The PDK used here is ASAP7 with modified .lib files: the timing, capacitance and power values were changed, while the .lef, .gds and wire RC files are unchanged. All results below are for the modified .lib, and differ from what the original PDK gives.

--- config.mk ---
export PLATFORM = asap7
export DESIGN_NAME = mul_div_ctrl
export DESIGN_NICKNAME = d
export VERILOG_FILES = /design/src/rtl/mul_div_ctrl.sv
export SDC_FILE = /design/constraint.sdc
export NUM_CORES = 1
export LEC_CHECK = 0
export ABC_AREA = 1
export BUFFER_PORTS_ARGS = -buffer_cell BUFx4_ASAP7_75t_R
export CAP_MARGIN = 30
export CORE_ASPECT_RATIO = 0.9
export CORE_MARGIN = 1
export CORE_UTILIZATION = 34
export CORNER = TC
export CTS_CLUSTER_DIAMETER = 20
export DETAILED_ROUTE_END_ITERATION = 6
export HOLD_SLACK_MARGIN = 5.0
export PLACE_DENSITY_LB_ADDON = 0.12
export SLEW_MARGIN = 20
export SYNTH_ARGS = -nofsm -noshare
export SYNTH_HDL_FRONTEND = slang
export SYNTH_SLANG_ARGS = --single-unit
export TC_NLDM_LIB_FILES = /design/modified/asap7sc7p5t_AO_RVT_TT_nldm_211120.lib /design/modified/asap7sc7p5t_INVBUF_RVT_TT_nldm_220122.lib /design/modified/asap7sc7p5t_OA_RVT_TT_nldm_211120.lib /design/modified/asap7sc7p5t_SIMPLE_RVT_TT_nldm_211120.lib /design/modified/asap7sc7p5t_SEQ_RVT_TT_nldm_220123.lib
--- constraint.sdc ---
# times in ps, capacitances in fF
create_clock -name CLK -period 640 [get_ports CLK]
set_clock_uncertainty 10 [all_clocks]
set_input_delay 160 -clock CLK [delete_from_list [all_inputs] [get_ports CLK]]
set_output_delay 160 -clock CLK [all_outputs]
set_load 1 [all_outputs]
--- src/rtl/mul_div_ctrl.sv ---
// mul_div_ctrl: two-requester front end for a shared combinational
// multiplier/divider array. Round-robin arbitration, a settle counter that
// gives the array time to resolve, and a held result with valid/ready
// handshake. Divide-by-zero bypasses the array and reports an error.
module mul_div_ctrl #(
  parameter int N      = 4,
  parameter int SETTLE = 3
) (
  input  logic           CLK,
  input  logic           nRST,
  input  logic           Req0_Valid,
  input  logic           Req0_Div_nMul,
  input  logic [N-1:0]   Req0_A,
  input  logic [N-1:0]   Req0_B,
  output logic           Req0_Ready,
  input  logic           Req1_Valid,
  input  logic           Req1_Div_nMul,
  input  logic [N-1:0]   Req1_A,
  input  logic [N-1:0]   Req1_B,
  output logic           Req1_Ready,
  output logic           Arr_Div_nMul,
  output logic [N-1:0]   Arr_A,
  output logic [N-1:0]   Arr_B,
  input  logic [2*N-1:0] Arr_P,
  output logic           Res_Valid,
  input  logic           Res_Ready,
  output logic           Res_Id,
  output logic [2*N-1:0] Res_P,
  output logic           Res_Err
);

  typedef enum logic [1:0] {IDLE, BUSY, DONE} state_t;

  state_t     state;
  logic       prio;     // requester that wins when both are valid
  logic [3:0] cnt;      // settle cycles remaining in BUSY

  logic         grant;
  logic         accept;
  logic         sel_div;
  logic [N-1:0] sel_a;
  logic [N-1:0] sel_b;

  // Pick the requester to serve: a lone requester wins, a tie goes to prio.
  always_comb begin
    // NOTE: every signal gets a default first so no path can infer a latch.
    grant = 1'b0;
    if (Req0_Valid && Req1_Valid) grant = prio;
    else if (Req1_Valid)          grant = 1'b1;
    sel_div = grant ? Req1_Div_nMul : Req0_Div_nMul;
    sel_a   = grant ? Req1_A : Req0_A;
    sel_b   = grant ? Req1_B : Req0_B;
  end

  // NOTE: Ready is combinational off state, so it is gated with nRST to read 0
  // while reset is asserted rather than only after the first clock edge.
  assign Req0_Ready = nRST && (state == IDLE) && !grant && Req0_Valid;
  assign Req1_Ready = nRST && (state == IDLE) &&  grant && Req1_Valid;
  assign accept     = Req0_Ready || Req1_Ready;

  // Control FSM with registered array operands and result.
  always_ff @(posedge CLK or negedge nRST) begin
    // NOTE: state registers use non-blocking assignments so every flop samples
    // pre-edge values regardless of statement order.
    if (!nRST) begin
      state        <= IDLE;
      prio         <= 1'b0;
      cnt          <= '0;
      Arr_Div_nMul <= 1'b0;
      Arr_A        <= '0;
      Arr_B        <= '0;
      Res_Valid    <= 1'b0;
      Res_Id       <= 1'b0;
      Res_P        <= '0;
      Res_Err      <= 1'b0;
    end else begin
      case (state)
        IDLE: begin
          if (accept) begin
            prio   <= ~grant;
            Res_Id <= grant;
            if (sel_div && (sel_b == '0)) begin
              // Divide by zero: leave the array alone and report at once.
              Res_P     <= '0;
              Res_Err   <= 1'b1;
              Res_Valid <= 1'b1;
              state     <= DONE;
            end else begin
              Arr_Div_nMul <= sel_div;
              Arr_A        <= sel_a;
              Arr_B        <= sel_b;
              cnt          <= 4'(SETTLE - 1);
              state        <= BUSY;
            end
          end
        end
        BUSY: begin
          if (cnt == '0) begin
            Res_P     <= Arr_P;
            Res_Err   <= 1'b0;
            Res_Valid <= 1'b1;
            state     <= DONE;
          end else begin
            cnt <= cnt - 4'd1;
          end
        end
        DONE: begin
          if (Res_Ready) begin
            Res_Valid <= 1'b0;
            state     <= IDLE;
          end
        end
        default: begin
          Res_Valid <= 1'b0;
          state     <= IDLE;
        end
      endcase
    end
  end

endmodule

--- asap7_excerpts/config.mk ---
# From asap7/config.mk (excerpt)
# The design's config.mk overrides what is set with ?=.
export DONT_USE_CELLS          = *x1p*_ASAP7* *xp*_ASAP7*
export DONT_USE_CELLS          += SDF* ICG*
export IO_PLACER_H             ?= M4
export IO_PLACER_V             ?= M5
export MIN_ROUTING_LAYER       ?= M2
export MIN_CLK_ROUTING_LAYER   ?= M4
export MAX_ROUTING_LAYER       ?= M7
--- asap7_excerpts/tech.lef ---
# From asap7/lef/asap7_tech_1x_201209.lef (excerpt)
LAYER M2
  TYPE ROUTING ;
  DIRECTION HORIZONTAL ;
  WIDTH 0.018 ;
  PITCH 0.045 0.036 ;
END M2
LAYER M3
  TYPE ROUTING ;
  DIRECTION VERTICAL ;
  PITCH 0.036 ;
  WIDTH 0.018 ;
END M3
LAYER M4
  TYPE ROUTING ;
  DIRECTION HORIZONTAL ;
  PITCH 0.048 ;
  WIDTH 0.024 ;
END M4
LAYER M5
  TYPE ROUTING ;
  DIRECTION VERTICAL ;
  PITCH 0.048 ;
  WIDTH 0.024 ;
END M5
LAYER M6
  TYPE ROUTING ;
  DIRECTION HORIZONTAL ;
  PITCH 0.064 ;
  WIDTH 0.032 ;
END M6
LAYER M7
  TYPE ROUTING ;
  DIRECTION VERTICAL ;
  PITCH 0.064 ;
  WIDTH 0.032 ;
  TYPE ROUTING ;
  DIRECTION VERTICAL ;
END M7
# From asap7/lef/asap7sc7p5t_28_R_1x_220121a.lef (excerpt)
SITE asap7sc7p5t
  CLASS CORE ;
  SIZE 0.054 BY 0.270 ;
END asap7sc7p5t
--- asap7_excerpts/setRC.tcl ---
# From asap7/setRC.tcl (excerpt)
# Resistance in kohm and capacitance in fF, per um of wire. Final timing uses extracted values instead.
set_layer_rc -layer M2 -resistance 4.62311E-02 -capacitance 1.84542E-01
set_layer_rc -layer M3 -resistance 3.63251E-02 -capacitance 1.53955E-01
set_layer_rc -layer M4 -resistance 2.03083E-02 -capacitance 1.89434E-01
set_layer_rc -layer M5 -resistance 1.93005E-02 -capacitance 1.71593E-01
set_layer_rc -layer M6 -resistance 1.18619E-02 -capacitance 1.76146E-01
set_layer_rc -layer M7 -resistance 1.25311E-02 -capacitance 1.47030E-01
set_wire_rc -signal -resistance 3.23151E-02 -capacitance 1.73323E-01
set_wire_rc -clock -resistance 5.13971E-02 -capacitance 1.44549E-01
--- asap7_excerpts/modified/cells.lib ---
/* modified .lib (not the original values) */
/* Excerpt of the modified library that the flow read. Cells: for some kinds of gate, the type with
   the most instances after synthesis (run 1). It also covers part of the worst setup path after
   layout (run 1). Delay tables are given for some arcs of that path, cut to the rows and columns
   near its slews and loads. Further tables are examples, with their first few index points only.
   Units and nominal conditions, the same in each file, are given once. Everything else is left out.
   */
/* /design/modified/asap7sc7p5t_AO_RVT_TT_nldm_211120.lib (modified) */
library (asap7sc7p5t_AO_RVT_TT_nldm_211120) {
  delay_model : table_lookup;
  capacitive_load_unit (1,ff);
  leakage_power_unit : "1pW";
  time_unit : "1ps";
  voltage_unit : "1V";
  nom_voltage : 0.7;
  lu_table_template (delay_template_7x7_x1) {
    variable_1 : input_net_transition;
    variable_2 : total_output_net_capacitance;
  }
  power_lut_template (power_template_7x7_x1) {
    variable_1 : input_transition_time;
    variable_2 : total_output_net_capacitance;
  }
  cell (AOI21x1_ASAP7_75t_R) {
    area : 0.11664;
    leakage_power () {
      value : 147.272;
    }
    pin (Y) {
      direction : output;
      function : "(!A1 * !B) + (!A2 * !B)";
      timing () {
        related_pin : "A1";
        timing_sense : negative_unate;
        timing_type : combinational;
        cell_fall (delay_template_7x7_x1) {
          index_1 ("80, 160, 320");
          index_2 ("5.76, 11.52, 23.04");
          values ( \
            "48.199, 68.5575, 103.236", \
            "63.7652, 90.536, 132.542", \
            "83.4621, 120.349, 175.618" \
          );
        }
      }
      internal_power () {
        related_pin : "B";
        when : "(!A1 * !A2)";
        rise_power (power_template_7x7_x1) {
          index_1 ("5, 10");
          index_2 ("0.36, 0.72");
          values ( \
            "0.17756, 0.180323", \
            "0.173538, 0.176975" \
          );
        }
      }
    }
    pin (A1) {
      direction : input;
      capacitance : 0.956767;
    }
    pin (A2) {
      direction : input;
      capacitance : 0.828429;
    }
    pin (B) {
      direction : input;
      capacitance : 0.975558;
    }
  }
}
/* /design/modified/asap7sc7p5t_INVBUF_RVT_TT_nldm_220122.lib (modified) */
library (asap7sc7p5t_INVBUF_RVT_TT_nldm_211120) {
  lu_table_template (delay_template_7x7_x1) {
    variable_1 : input_net_transition;
    variable_2 : total_output_net_capacitance;
  }
  cell (BUFx4_ASAP7_75t_R) {
    area : 0.10206;
    pin (Y) {
      direction : output;
      function : "A";
      timing () {
        related_pin : "A";
        timing_sense : positive_unate;
        timing_type : combinational;
        cell_fall (delay_template_7x7_x1) {
          index_1 ("20, 40, 80");
          index_2 ("2.88, 5.76, 11.52");
          values ( \
            "35.5639, 39.6745, 46.3892", \
            "43.9701, 48.0756, 54.7786", \
            "57.596, 61.9574, 68.9076" \
          );
        }
      }
    }
    pin (A) {
      direction : input;
      capacitance : 0.673439;
    }
  }
  cell (BUFx6f_ASAP7_75t_R) {
    area : 0.1458;
    leakage_power () {
      value : 409.272;
    }
    pin (Y) {
      direction : output;
      function : "A";
    }
    pin (A) {
      direction : input;
      capacitance : 1.50359;
    }
  }
  cell (INVx1_ASAP7_75t_R) {
    area : 0.04374;
    leakage_power () {
      value : 45.5313;
    }
    pin (Y) {
      direction : output;
      function : "!A";
      timing () {
        related_pin : "A";
        timing_sense : negative_unate;
        timing_type : combinational;
        cell_rise (delay_template_7x7_x1) {
          index_1 ("5, 10, 20");
          index_2 ("0.72, 1.44, 2.88");
          values ( \
            "6.97622, 9.93966, 15.7313", \
            "8.78635, 11.7321, 17.486", \
            "11.7091, 15.4213, 21.3762" \
          );
        }
      }
    }
    pin (A) {
      direction : input;
      capacitance : 0.595131;
    }
  }
}
/* /design/modified/asap7sc7p5t_OA_RVT_TT_nldm_211120.lib (modified) */
library (asap7sc7p5t_OA_RVT_TT_nldm_211120) {
  lu_table_template (delay_template_7x7_x1) {
    variable_1 : input_net_transition;
    variable_2 : total_output_net_capacitance;
  }
  cell (OAI21x1_ASAP7_75t_R) {
    area : 0.11664;
    leakage_power () {
      value : 148.49;
    }
    pin (Y) {
      direction : output;
      function : "(!A1 * !A2) + (!B)";
      timing () {
        related_pin : "A2";
        timing_sense : negative_unate;
        timing_type : combinational;
        cell_rise (delay_template_7x7_x1) {
          index_1 ("80, 160");
          index_2 ("1.44, 2.88, 5.76");
          values ( \
            "39.3844, 51.1534, 70.7105", \
            "51.9608, 66.9512, 90.9549" \
          );
        }
      }
    }
    pin (A1) {
      direction : input;
      capacitance : 1.20139;
    }
    pin (A2) {
      direction : input;
      capacitance : 1.0287;
    }
    pin (B) {
      direction : input;
      capacitance : 1.35075;
    }
  }
}
/* /design/modified/asap7sc7p5t_SIMPLE_RVT_TT_nldm_211120.lib (modified) */
library (asap7sc7p5t_SIMPLE_RVT_TT_nldm_211120) {
  lu_table_template (delay_template_7x7_x1) {
    variable_1 : input_net_transition;
    variable_2 : total_output_net_capacitance;
  }
  power_lut_template (power_template_7x7_x1) {
    variable_1 : input_transition_time;
    variable_2 : total_output_net_capacitance;
  }
  cell (AND2x2_ASAP7_75t_R) {
    area : 0.08748;
    leakage_power () {
      value : 215.692;
    }
    pin (Y) {
      direction : output;
      function : "(A * B)";
      timing () {
        related_pin : "A";
        timing_sense : positive_unate;
        timing_type : combinational;
        cell_rise (delay_template_7x7_x1) {
          index_1 ("5, 10, 20");
          index_2 ("1.44, 2.88, 5.76");
          values ( \
            "29.4324, 34.8597, 44.2891", \
            "31.267, 36.678, 46.1437", \
            "34.7637, 40.1654, 49.6069" \
          );
        }
      }
    }
    pin (A) {
      direction : input;
      capacitance : 0.594491;
    }
    pin (B) {
      direction : input;
      capacitance : 0.647376;
    }
  }
  cell (NOR2x1_ASAP7_75t_R) {
    area : 0.08748;
    leakage_power () {
      value : 130.48;
    }
    pin (Y) {
      direction : output;
      function : "(!A * !B)";
      timing () {
        related_pin : "B";
        timing_sense : negative_unate;
        timing_type : combinational;
        cell_fall (delay_template_7x7_x1) {
          index_1 ("40, 80");
          index_2 ("0.72, 1.44");
          values ( \
            "16.6533, 21.3361", \
            "22.0054, 28.2969" \
          );
        }
      }
      internal_power () {
        related_pin : "B";
        rise_power (power_template_7x7_x1) {
          index_1 ("5, 10, 20");
          index_2 ("0.72, 1.44");
          values ( \
            "0.230362, 0.234877", \
            "0.223058, 0.230005", \
            "0.218044, 0.221745" \
          );
        }
      }
    }
    pin (A) {
      direction : input;
      capacitance : 0.901224;
    }
    pin (B) {
      direction : input;
      capacitance : 0.915462;
    }
  }
  cell (OR3x1_ASAP7_75t_R) {
    area : 0.08748;
    leakage_power () {
      value : 116.568;
    }
    pin (Y) {
      direction : output;
      function : "(A) + (B) + (C)";
      timing () {
        related_pin : "A";
        timing_sense : positive_unate;
        timing_type : combinational;
        cell_rise (delay_template_7x7_x1) {
          index_1 ("5, 10");
          index_2 ("0.72, 1.44, 2.88");
          values ( \
            "13.1717, 16.2013, 21.9589", \
            "14.8306, 17.8546, 23.6212" \
          );
        }
      }
    }
    pin (A) {
      direction : input;
      capacitance : 0.520528;
    }
    pin (B) {
      direction : input;
      capacitance : 0.486695;
    }
    pin (C) {
      direction : input;
      capacitance : 0.486946;
    }
  }
  cell (TIEHIx1_ASAP7_75t_R) {
    area : 0.04374;
    leakage_power () {
      value : 0.903138;
    }
    pin (H) {
      direction : output;
      function : "1";
    }
  }
  cell (XOR2x2_ASAP7_75t_R) {
    area : 0.16038;
    leakage_power () {
      value : 198.615;
    }
    pin (Y) {
      direction : output;
      function : "(A * !B) + (!A * B)";
      timing () {
        related_pin : "A";
        timing_sense : positive_unate;
        timing_type : combinational;
        when : "!B";
        cell_rise (delay_template_7x7_x1) {
          index_1 ("5, 10, 20");
          index_2 ("1.44, 2.88");
          values ( \
            "22.1734, 25.9339", \
            "23.3346, 27.0925", \
            "25.4876, 29.2281" \
          );
        }
      }
    }
    pin (A) {
      direction : input;
      capacitance : 0.874795;
    }
    pin (B) {
      direction : input;
      capacitance : 0.923429;
    }
  }
}
/* /design/modified/asap7sc7p5t_SEQ_RVT_TT_nldm_220123.lib (modified) */
library (asap7sc7p5t_SEQ_RVT_TT_nldm_220123) {
  lu_table_template (delay_template_7x7) {
    variable_1 : input_net_transition;
    variable_2 : total_output_net_capacitance;
  }
  power_lut_template (passive_power_template_7x1) {
    variable_1 : input_transition_time;
  }
  cell (DFFASRHQNx1_ASAP7_75t_R) {
    area : 0.37908;
    leakage_power () {
      value : 320.296;
    }
    pin (QN) {
      direction : output;
      function : "IQN";
      timing () {
        related_pin : "CLK";
        timing_sense : non_unate;
        timing_type : rising_edge;
        cell_rise (delay_template_7x7) {
          index_1 ("40, 80, 160");
          index_2 ("5.76, 11.52");
          values ( \
            "132.867, 168.794", \
            "144.563, 180.516", \
            "160.453, 196.334" \
          );
        }
      }
    }
    pin (CLK) {
      direction : input;
      capacitance : 0.564737;
      internal_power () {
        when : "(!D * !RESETN * !SETN * !QN)";
        rise_power (passive_power_template_7x1) {
          index_1 ("5, 10");
          values ( \
            "0.216281, 0.213927" \
          );
        }
      }
    }
    pin (D) {
      direction : input;
      capacitance : 0.685248;
    }
    pin (RESETN) {
      direction : input;
      capacitance : 0.902544;
    }
    pin (SETN) {
      direction : input;
      capacitance : 1.31693;
    }
    ff (IQN,IQNN) {
      clear : "!SETN";
      clocked_on : "CLK";
      next_state : "!D";
      preset : "!RESETN";
    }
  }
}
The following results are with the modified .lib, not the original.
# After elaboration in Yosys (flattened, before gate mapping)
# Index checks and enable logic that the tools add are counted.
# totals
reg_bits	27
memories	0
out_inout_bits	22
mem_bits_ro	0
latchBits	0
mem_bits_rw	0
word_cells	65
in_bits	31
# classes
shifts	0
n_bitwise	2
eq_ne	8
n_mul	0
div_mod_pow	0
n_addsub	1
reduce_logical	19
n_lt_le_gt_ge	0
n_mux	25
# op_table
operator	n
$mux W8	3
$mux W4	5
$pmux W8 S2	1
$reduce_and A4 Y1	3
$ne A2 B2 Y1 const B	5
$logic_not A4 Y1	2
$mux W1	8
$mux W2	4
$pmux W4 S2	1
$logic_and A1 B1 Y1	7
$pmux W2 S3	1
$reduce_and A3 Y1	2
$sub A4 B1 Y4 const B	1
$pmux W1 S3	1
$eq A2 B1 Y1 const B	1
$eq A2 B2 Y1 const B	1
$logic_not A2 Y1	1
$ne A2 B1 Y1 const B	1
$not A1 Y1	2
$pmux W1 S2	1
$reduce_and A2 Y1	1
$reduce_bool A2 Y1	1
$logic_not A1 Y1	1
$logic_or A1 B1 Y1	1

# Longest topological paths before layout
# Gate-level depths: netlist (run 1).
# logic_depth
ltp_word	8
ltp_mapped	12
depth_no_buf	10

# Worst setup path after synthesis (run 1)
# No wires, ideal clock.
# synth_path
path_kind	input port to output port
from	input Req1_Valid
to	output Req0_Ready
arrival_time_ps	300.5
path_stages	5
path_slack_ps	169.5
path_buffers	1
path_cell_list	INVx2 > AOI21x1 > BUFx6f > OAI21x1 > NOR2x1
# synth_via
elab_chain_cells	5
word_cells_on_any_way	6
classes_between	2 x mux; 4 x reduce/logical
# synth_lines
element	line	text
from (decl)	16	input logic Req1_Valid,
$mux W1 / $logic_and A1 B1 Y1 (equally long branches)	49, 48	
$mux W1 (*)	48	if (Req0_Valid && Req1_Valid) grant = prio;
$logic_not A1 Y1 (*)	57	assign Req0_Ready = nRST && (state == IDLE) && !grant && Req0_Valid;
$logic_and A1 B1 Y1 (*) (2 in series)	57	
to (decl)	15	output logic Req0_Ready,
# Mark *: on every way between the ends. The rest lies on a longest branch, timed or not.

# Worst setup path after layout (run 1)
# layout_path
from	register prio
to	output Req0_Ready
# layout_via
elab_chain_cells	4
# layout_lines
element	line	text
from (decl)	35	logic prio;
from (signal assigned)	80	prio <= ~grant;
$mux W1	48	
$logic_not A1 Y1	57	
$logic_and A1 B1 Y1 (2 in series)	57	
# Every way passes these cells.

# Use of the excerpt's cells after synthesis (run 1)
# synth_cell_usage
cell_type	n	area_um2
INVx1	37	1.618
NOR2x1	34	2.974
DFFASRHQNx1	27	10.235
AOI21x1	20	2.333
AND2x2	7	0.612
BUFx6f	2	0.292
OAI21x1	2	0.233
XOR2x2	1	0.160
OR3x1	1	0.087
TIEHIx1	1	0.044
types not in the excerpt (12)	50	6.240
all cells	182	24.830

# Worst setup path after layout (run 1), arc by arc
# Loads are pin plus wire capacitance. Wire resistance can move a delay away from a plain table lookup.
# layout_launch
path_kind	flip-flop to output port
launch_clock_arrival_ps	64.7
# layout_path_arcs
cell_type	pins	edges	wire_delay_in_ps	input_slew_ps	output_load_fF	arc_delay_ps
DFFASRHQNx1	CLK to QN	rise to rise	0.0	63.7	5.81	139.6
AOI21x1	A1 to Y	rise to fall	1.0	96.5	12.61	76.1
OAI21x1	A2 to Y	fall to rise	0.6	104.5	1.77	46.1
NOR2x1	B to Y	rise to fall	0.1	54.0	1.30	22.7
BUFx4	A to Y	fall to fall	0.0	39.5	1.21	41.4
# layout_capture
arrival_time_ps	392.5
required_time_ps	470.0
path_slack_ps	77.5

The following results are with the modified .lib, not the original.
==> impl_metrics.ini, run 1 <==
[critical_path]
end_kind = output pin
r2r-start = prio$_DFFE_PN0P_
r2r_slack_ps = 158
arrival_ps = 392
criticalPathCategory = reg2out
r2r-end = Arr_B[3]$_DFFE_PN0P_
path_cells = AOI21x1 -> OAI21x1 -> NOR2x1 -> BUFx4
cp_slowest_cell = DFFASRHQNx1
crit_fanout = 13
required_ps = 470
startpoint = prio$_DFFE_PN0P_
crit_path_end = Req0_Ready
rr_worst_depth = 7
worstSetupStartpointType = flop
cp_slowest_stage_delay_ps = 140

[synthesis]
synthAdderAreaFrac_pct = 0
synth-xor-area-share_pct = 0.646
ys_ff_latch = 27
syn_inst = 182
avgSynthCellArea_um2 = 0.136
yosysUniqueCellTypes = 22
synth_comb_area_leader = compound AO/OA/AOI/OAI gates
ys_seq_area_share_pct = 41.2
yosys_warnings = 1
yosys.area.top_type = DFFASRHQNx1
synth_simple_gate_area_share_pct = 20.3
netlist.area_leader.share_pct = 41.2
synth_compound_area_share_pct = 27.2
synth_area_leaders = DFFASRHQNx1, NOR2x1, AOI211x1, AOI21x1, INVx1
synthesis.area_um2 = 24.8

[routing]
wirelength_um = 447
vias = 1702
vias_per_cell = 5.32
drt-pass1-iter-count = 2
antenna_left = 0
drc = 0
wl_per_cell_um = 1.40
drt-initial-drc-count = 36

[pwr]
leakage_nw = 23.0
powerDensity_mw_per_mm2 = 8580
ir_worst_vdd_uv = 1690
fin_total_pwr_mw = 0.283

[global_routing]
grt_pass1_vias = 1699
grt_pass1_wl_um = 755
grt_start_max_net_pins = 28
grt.total_usage_pct = 5.26
grt-ovfl-total = 0

[floorplan]
core_area_um2 = 70.2
die_h_um = 10.1
initial_utilization_pct = 35.4
die_x_um = 11.0
dieArea_um2 = 111
fp-row-count = 29
ioPinCount = 53

[clock_network]
cts_setup_buffers = 0
path_clk_slew_ps = 64
cts.hold.buffers_added = 0
cts_tree = done
cts_buffer_depth = 2
root_buffer = BUFx2
cts_buffers = 3
cts_sinks = 27
clock_latency_ps = 65
htreeDepth = 1
cts_resized = 0

[placement]
dpl_cell_area_um2 = 32.7
place_ws_ps = 110
dp_hpwl_um = 363
place.gp.congestion = 0.519
port_buffers = 52

[timing]
slew_headroom_pct = 58.8
tns_ps = 0
final-max-slew-violation-count = 0
hold_viol = 0
setup_ws_ps = 77.5
rsz0062_at_grt = false
worst_pin_slew_ps = 132
setup_viol = 0
finalCriticalPeriod_ps = 562
fin_crit_sh_pct = 87.9
fmax_ghz = 1.78

[hold_path]
hold_class = reg2reg

[final_layout]
stdcell_area_um2 = 33.0
final_cell_mix = BUFx4, INVx1, NOR2x1
areaGrowthSynthToFinish_pct = 32.7
drive_above_1_share_pct = 29.0
layout_commonest_cell = BUFx4
n_antenna_cell = 0
final_util_pct = 46.9
nNetsFinal = 294

[job]
maxCapViolCount = 0

[status]
status = finished clean
synth_stat cells:
| library cell | number |
|---|---|
| AND2x2 | 7 |
| INVx4 | 1 |
| NOR3x1 | 7 |
| DFFASRHQNx1 | 27 |
| XOR2x2 | 1 |
| AND3x1 | 1 |
| NOR2x2 | 1 |
| BUFx3 | 2 |
| AO21x1 | 14 |
| TIEHIx1 | 1 |
| BUFx4f | 1 |
| INVx2 | 4 |
| BUFx2 | 1 |
| INVx1 | 37 |
| AOI211x1 | 15 |
| BUFx6f | 2 |
| AOI22x1 | 1 |
| AOI21x1 | 20 |
| NOR2x1 | 34 |
| OAI21x1 | 2 |
| OA21x2 | 2 |
| OR3x1 | 1 |
power by group:
group          total, mW  internal (mW)  switching, mW
Combinational      0.174         0.0719          0.102
Sequential        0.0855         0.0705         0.0150
Clock             0.0232        0.00516         0.0180
worst min-delay path by stage:
stage	endpoint	depth (start not counted)	slack, ps	from
final	Res_Id$_DFFE_PN0P_	3	78	Res_Id$_DFFE_PN0P_
after global placement	Res_Id$_DFFE_PN0P_	3	81	Res_Id$_DFFE_PN0P_
after CTS	Res_Id$_DFFE_PN0P_	3	79	Res_Id$_DFFE_PN0P_
after floorplan	cnt[1]$_DFFE_PN0P_	1	78	cnt[1]$_DFFE_PN0P_
after global routing	Res_Valid$_DFFE_PN0P_	3	85	Res_Valid$_DFFE_PN0P_
after detailed placement	Res_Id$_DFFE_PN0P_	3	82	Res_Id$_DFFE_PN0P_
metrics by stage:
| step | hold slack [ps] | instances |
|---|---|---|
| after detailed placement | 82.3 | 316 |
| after floorplan | 78.1 | 208 |
| final | 77.8 | 320 |
| after global placement | 81.4 | 316 |
| after CTS | 78.7 | 320 |
| after global routing | 85.0 | 320 |
flip-flops by register name, indices dropped and copies added (netlist names):
register      cells
Arr_B             4
Arr_A             4
cnt               4
Res_Valid         1
Res_Id            1
Res_Err           1
Arr_Div_nMul      1
state             2
Res_P             8
prio              1
metal layers:
metal | part of all wire (%) | vias up | global-route usage [%] | wire length (µm)
M7 | 0 | - | 0 | 0
M5 | 7.2 | 0 | 2.59 | 32
M4 | 6.7 | 35 | 1.83 | 30
M3 | 46 | 74 | 9.42 | 205
M1 | - | 708 | - | -
M2 | 40 | 885 | 12.1 | 178
M6 | 0 | 0 | 0 | 0
kinds of logic after synthesis:
kind of cell,Yosys count
xor gates and xnor gates,1
DFF,27
and+or+nand+nor,51
other,1
buffers and inverters,48
AOI/OAI and AO/OA,54
cell type report:
class                           instances  area, µm²
Sequential cell                        27       10.2
Inverter                               42       1.94
Clock inverter                          1     0.0729
Tie cell                               27       1.18
Fill cell                             403       37.2
Tap cell                               58       1.69
Clock buffer                            3      0.219
Multi-Input combinational cell        106       12.0
Timing Repair Buffer                   56       5.66
critical path, delay by kind of cell, from the launching register on:
kind                   cells  cell delay (ps)
DFF                        1              140
buffers and inverters      1               41
and+or+nand+nor            1               23
AOI/OAI and AO/OA          2              122
Note: power is estimated with default switching activity, not from simulation.
==> inputs of run 2 (changes only) <==
CORE_UTILIZATION = 57   (was 34)
The following results are with the modified .lib, not the original.
==> impl_metrics.ini, run 2 (same netlist as run 1, synthesis figures left out) <==
[timing]
setup_viol = 0
final-max-slew-violation-count = 0
setup_ws_ps = 52.9
slew_headroom_pct = 59.4
fmax_ghz = 1.70
worst_pin_slew_ps = 130
whs_ps = 78.3
hold_viol = 0
tns_ps = 0
fin_crit_sh_pct = 91.7
rsz0062_at_grt = false
finalCriticalPeriod_ps = 587

[routing]
vias = 1738
wirelength_um = 431
drt-initial-drc-count = 55
vias_per_cell = 5.68
drt-pass1-iter-count = 2
wl_per_cell_um = 1.41
antenna_left = 0
drc = 0

[clock_network]
htreeDepth = 1
cts_setup_buffers = 0
cts_tree = done
cts_resized = 0
cts_buffers = 3
clock_latency_ps = 61
cts_buffer_depth = 2
root_buffer = BUFx2
cts.hold.buffers_added = 0
path_clk_slew_ps = 56
cts_sinks = 27

[global_routing]
grt_pass1_wl_um = 738
grt_start_max_net_pins = 28
grt-ovfl-total = 0
grt.total_usage_pct = 7.82
grt_pass1_vias = 1690

[final_layout]
nNetsFinal = 294
final_cell_mix = BUFx4, INVx1, NOR2x1
drive_above_1_share_pct = 28.6
largest_register_ffs = 8
regMostFlops = Res_P
stdcell_area_um2 = 32.5
layout_commonest_cell = BUFx4
n_antenna_cell = 0
areaGrowthSynthToFinish_pct = 30.9

[pwr]
power_frac_clock_pct = 7.6
ir_worst_vdd_uv = 3410
intPower_mw = 0.147
switchingPower_mw = 0.134
power.share.sequential_pct = 30.6
leakage_nw = 23.0
powerDensity_mw_per_mm2 = 8640
p_comb_share_pct = 61.8
sw_frac_of_total_pct = 47.6
fin_total_pwr_mw = 0.281

[critical_path]
path_delay_family = compound AO/OA/AOI/OAI gates
cp_slowest_stage_delay_ps = 137
arrival_ps = 417
cp_slowest_cell = DFFASRHQNx1
criticalPathCategory = reg2out
critical_path_buf_inv_count = 1
end_kind = output pin
required_ps = 470
crit_fanout = 13
r2r_slack_ps = 161
path_cells = AOI21x1 -> OAI21x1 -> NOR2x1 -> BUFx4
worstSetupStartpointType = flop

[floorplan]
core_area_um2 = 41.1
die_h_um = 8.26
initial_utilization_pct = 60.5
die_x_um = 8.96
fp-row-count = 22
ioPinCount = 53
dieArea_um2 = 74.0

[placement]
dpl_cell_area_um2 = 32.3
port_buffers = 52
dp_hpwl_um = 357
place.gp.congestion = 0.500
place_ws_ps = 76.9

[status]
status = finished clean

[hold_path]
hold_class = reg2reg

[job]
maxCapViolCount = 0
[run 2: cell types whose count changed in the layout (fill, tap and decap cells not counted)]
cell   previous run  this run
INVx1            37        38
INVx3             1         0
[run 2: through the flow]
| stage | utilization (%) | cells |
|---|---|---|
| final | 79.2 | 306 |
| after global routing | 79.2 | 306 |
| after CTS | 79.2 | 306 |
| after detailed placement | 78.6 | 302 |
| after global placement | 78.6 | 302 |
| after floorplan | - | 208 |
[run 2: layout make-up]
type	instances	area (µm²)
Clock buffer	3	0.219
Tie cell	27	1.18
Clock inverter	1	0.0437
Inverter	42	1.94
Tap cell	44	1.28
Timing Repair Buffer	56	5.66
Multi-Input combinational cell	106	12.0
Sequential cell	27	10.2
Fill cell	199	8.54
[run 2: power by group through the flow]
stage          clock network [mW]  registers, mW  logic [mW]
2_1_floorplan                   0         0.0857       0.128
3_3_place_gp                    0         0.0872       0.173
3_5_place_dp                    0         0.0874       0.175
4_1_cts                    0.0218         0.0859       0.176
5_1_grt                    0.0230         0.0874       0.184
6_report                   0.0213         0.0858       0.174
[run 2: worst paths after layout]
check | start | endpoint | cells past startpoint
max | prio$_DFFE_PN0P_ | Req0_Ready | 4
min | Res_Id$_DFFE_PN0P_ | Res_Id$_DFFE_PN0P_ | 3
min reg2reg | Res_Id$_DFFE_PN0P_ | Res_Id$_DFFE_PN0P_ | 3
max in group asynchronous | nRST | state[0]$_DFFE_PN0P_ | 2
min in group asynchronous | nRST | Arr_B[3]$_DFFE_PN0P_ | 2
max reg2reg | prio$_DFFE_PN0P_ | Res_Err$_DFFE_PN0P_ | 9
[run 2: worst min-delay path: stages, from the launching register on]
cell         delay, ps
DFFASRHQNx1         91
INVx1               15
AOI21x1             12
INVx1                8
[run 2: metal layers]
metal  share of wire (%)  wire length (µm)  track usage, %
M6                     0                 0               0
M5                   7.0                30            3.66
M4                    12                52            2.68
M2                    32               139            17.3
M7                     0                 0               0
M3                    48               209            14.8
==> inputs of run 3 (changes only) <==
ABC_AREA = not set   (was 1)
CORE_UTILIZATION = 56   (was 57)
The following results are with the modified .lib, not the original.
==> impl_metrics.ini, run 3 <==
[timing]
fin_crit_sh_pct = 88.4
setup_viol = 0
worst_pin_slew_ps = 125
setup_ws_ps = 74.4
final-max-slew-violation-count = 0
slew_headroom_pct = 61.1
rsz0062_at_grt = false
finalCriticalPeriod_ps = 566
tns_ps = 0
whs_ps = 72.5
fmax_ghz = 1.77
hold_viol = 0

[critical_path]
criticalPathCategory = reg2out
r2r-start = prio$_DFFE_PN0P_
rr_worst_depth = 5
r2r_slack_ps = 148
arrival_ps = 396
crit_fanout = 10
end_kind = output pin
r2r-end = Arr_A[3]$_DFFE_PN0P_
required_ps = 470
worstSetupStartpointType = flop

[synthesis]
syn_inst = 162
yosys_warnings = 1
synthArstFlopShare_pct = 100
synthTopCellsByCount = DFFASRHQNx1, INVx1, AO21x1
synth.most_common_cell = DFFASRHQNx1
yosys.area.top_type = DFFASRHQNx1
synthesis.area_um2 = 22.1
ys_ff_latch = 27
synth_flop_cell = DFFASRHQNx1
netlist.area_leader.share_pct = 46.4
yosysUniqueCellTypes = 24
avgSynthCellArea_um2 = 0.136
ys_seq_area_share_pct = 46.4
synth_area_leaders = DFFASRHQNx1, AO21x1, AO32x1, AND3x1, OA21x2

[pwr]
powerDensity_mw_per_mm2 = 8100
leakage_nw = 21.7
fin_total_pwr_mw = 0.235
ir_worst_vdd_uv = 2780

[routing]
wirelength_um = 462
wl_per_cell_um = 1.69
vias = 1772
antenna_left = 0
vias_per_cell = 6.49
drt-initial-drc-count = 36
drt-pass1-iter-count = 2
drc = 0

[hold_path]
holdPathEnd = cnt[3]$_DFFE_PN0P_
hp-start = cnt[3]$_DFFE_PN0P_
hold_class = reg2reg
min_path_cells = 1

[clock_network]
cts_setup_buffers = 0
path_clk_slew_ps = 55
cts_buffers = 3
clock_latency_ps = 62
cts.hold.buffers_added = 0
htreeDepth = 1
cts_sinks = 27
cts_tree = done
root_buffer = BUFx2
cts_resized = 0
cts_buffer_depth = 2

[floorplan]
dieArea_um2 = 68.5
core_area_um2 = 37.4
fp-row-count = 21
ioPinCount = 53
die_x_um = 8.62
initial_utilization_pct = 59.1
die_h_um = 7.96

[global_routing]
grt.total_usage_pct = 8.52
grt_start_max_net_pins = 29
grt_pass1_wl_um = 746
grt-ovfl-total = 0
grt_pass1_vias = 1670

[status]
status = finished clean

[final_layout]
largest_register_ffs = 8
regMostFlops = Res_P
nNetsFinal = 263
final_cell_mix = BUFx4, DFFASRHQNx1, TIEHIx1
drive_above_1_share_pct = 35.5
stdcell_count = 273
n_antenna_cell = 0
areaGrowthSynthToFinish_pct = 31.4
nFillCells = 198
layout_commonest_cell = BUFx4

[placement]
dp_hpwl_um = 372
port_buffers = 52
place_ws_ps = 96.4
place.gp.congestion = 0.512
dp_cells = 269

[job]
maxCapViolCount = 0
==> run 3: cell count changes in the layout (fill, tap and decap cells not counted), moves of 7 or more <==
cell,change
NOR3x1,-7
AND3x1,+13
AO32x1,+12
NOR2x1,-31
AOI21x1,-18
AOI211x1,-11
INVx1,-12
OA21x2,+10
NAND2x1,+7
==> run 3: critical path, cell delays in order (launching register included) <==
cell         delay (ps)
DFFASRHQNx1         148
AND3x2               87
AND3x1               58
BUFx4                39
==> run 3: layout make-up <==
type                    instances  area [µm²]  share of cell area [%]
flip-flops and latches         27        10.2                    35.3
multi-input cells              93        9.45                    32.6
repair buffers                 55        5.57                    19.2
well taps                      42        1.22                    4.22
tie cells                      27        1.18                    4.07
inverters                      25        1.09                    3.77
clock buffers                   3       0.219                   0.754
clock inverters                 1      0.0437                   0.151
==> run 3: where the power goes <==
part	internal [mW]	switching [mW]	leakage [nW]	total, mW
sequential	0.0659	0.0159	5.14	0.0819
clock	0.00489	0.0162	0.227	0.0211
combinational	0.0673	0.0647	16.3	0.132
==> run 3: through the flow <==
stage                     util [%]  instance area [µm²]
after global routing          77.7                 29.0
after floorplan                  -                 23.2
final                         77.7                 29.0
after detailed placement      77.0                 28.8
after global placement        77.0                 28.8
after CTS                     77.7                 29.0
==> run 3: logic make-up after synthesis <==
family	share of synthesized area [%]
AOI/OAI and AO/OA	27.4
buffers and inverters	10.6
and+or+nand+nor	15.4
DFF	46.4
other	0.198
==> run 3: metal layers <==
layer / global-route usage, % / wire length (µm) / up-vias
M6: 0 / 0 / 0
M7: 0 / 0 / -
M2: 17.2 / 145 / 939
M3: 17.4 / 229 / 136
M5: 3.73 / 34 / 0
M1: - / - / 662
M4: 3.70 / 53 / 35
==> run 3: worst max path at each step <==
stage / from / to / slack, ps / cells after the start
final: state[0]$_DFFE_PN0P_ / Req1_Ready / 74 / 3
after global routing: state[0]$_DFFE_PN0P_ / Req1_Ready / 63 / 3
after CTS: state[0]$_DFFE_PN0P_ / Req1_Ready / 76 / 3
after detailed placement: Req0_Valid / cnt[0]$_DFFE_PN0P_ / 96 / 6
after global placement: Req0_Valid / Req0_Ready / 101 / 5
after floorplan: Req0_Valid / Req0_Ready / 164 / 3
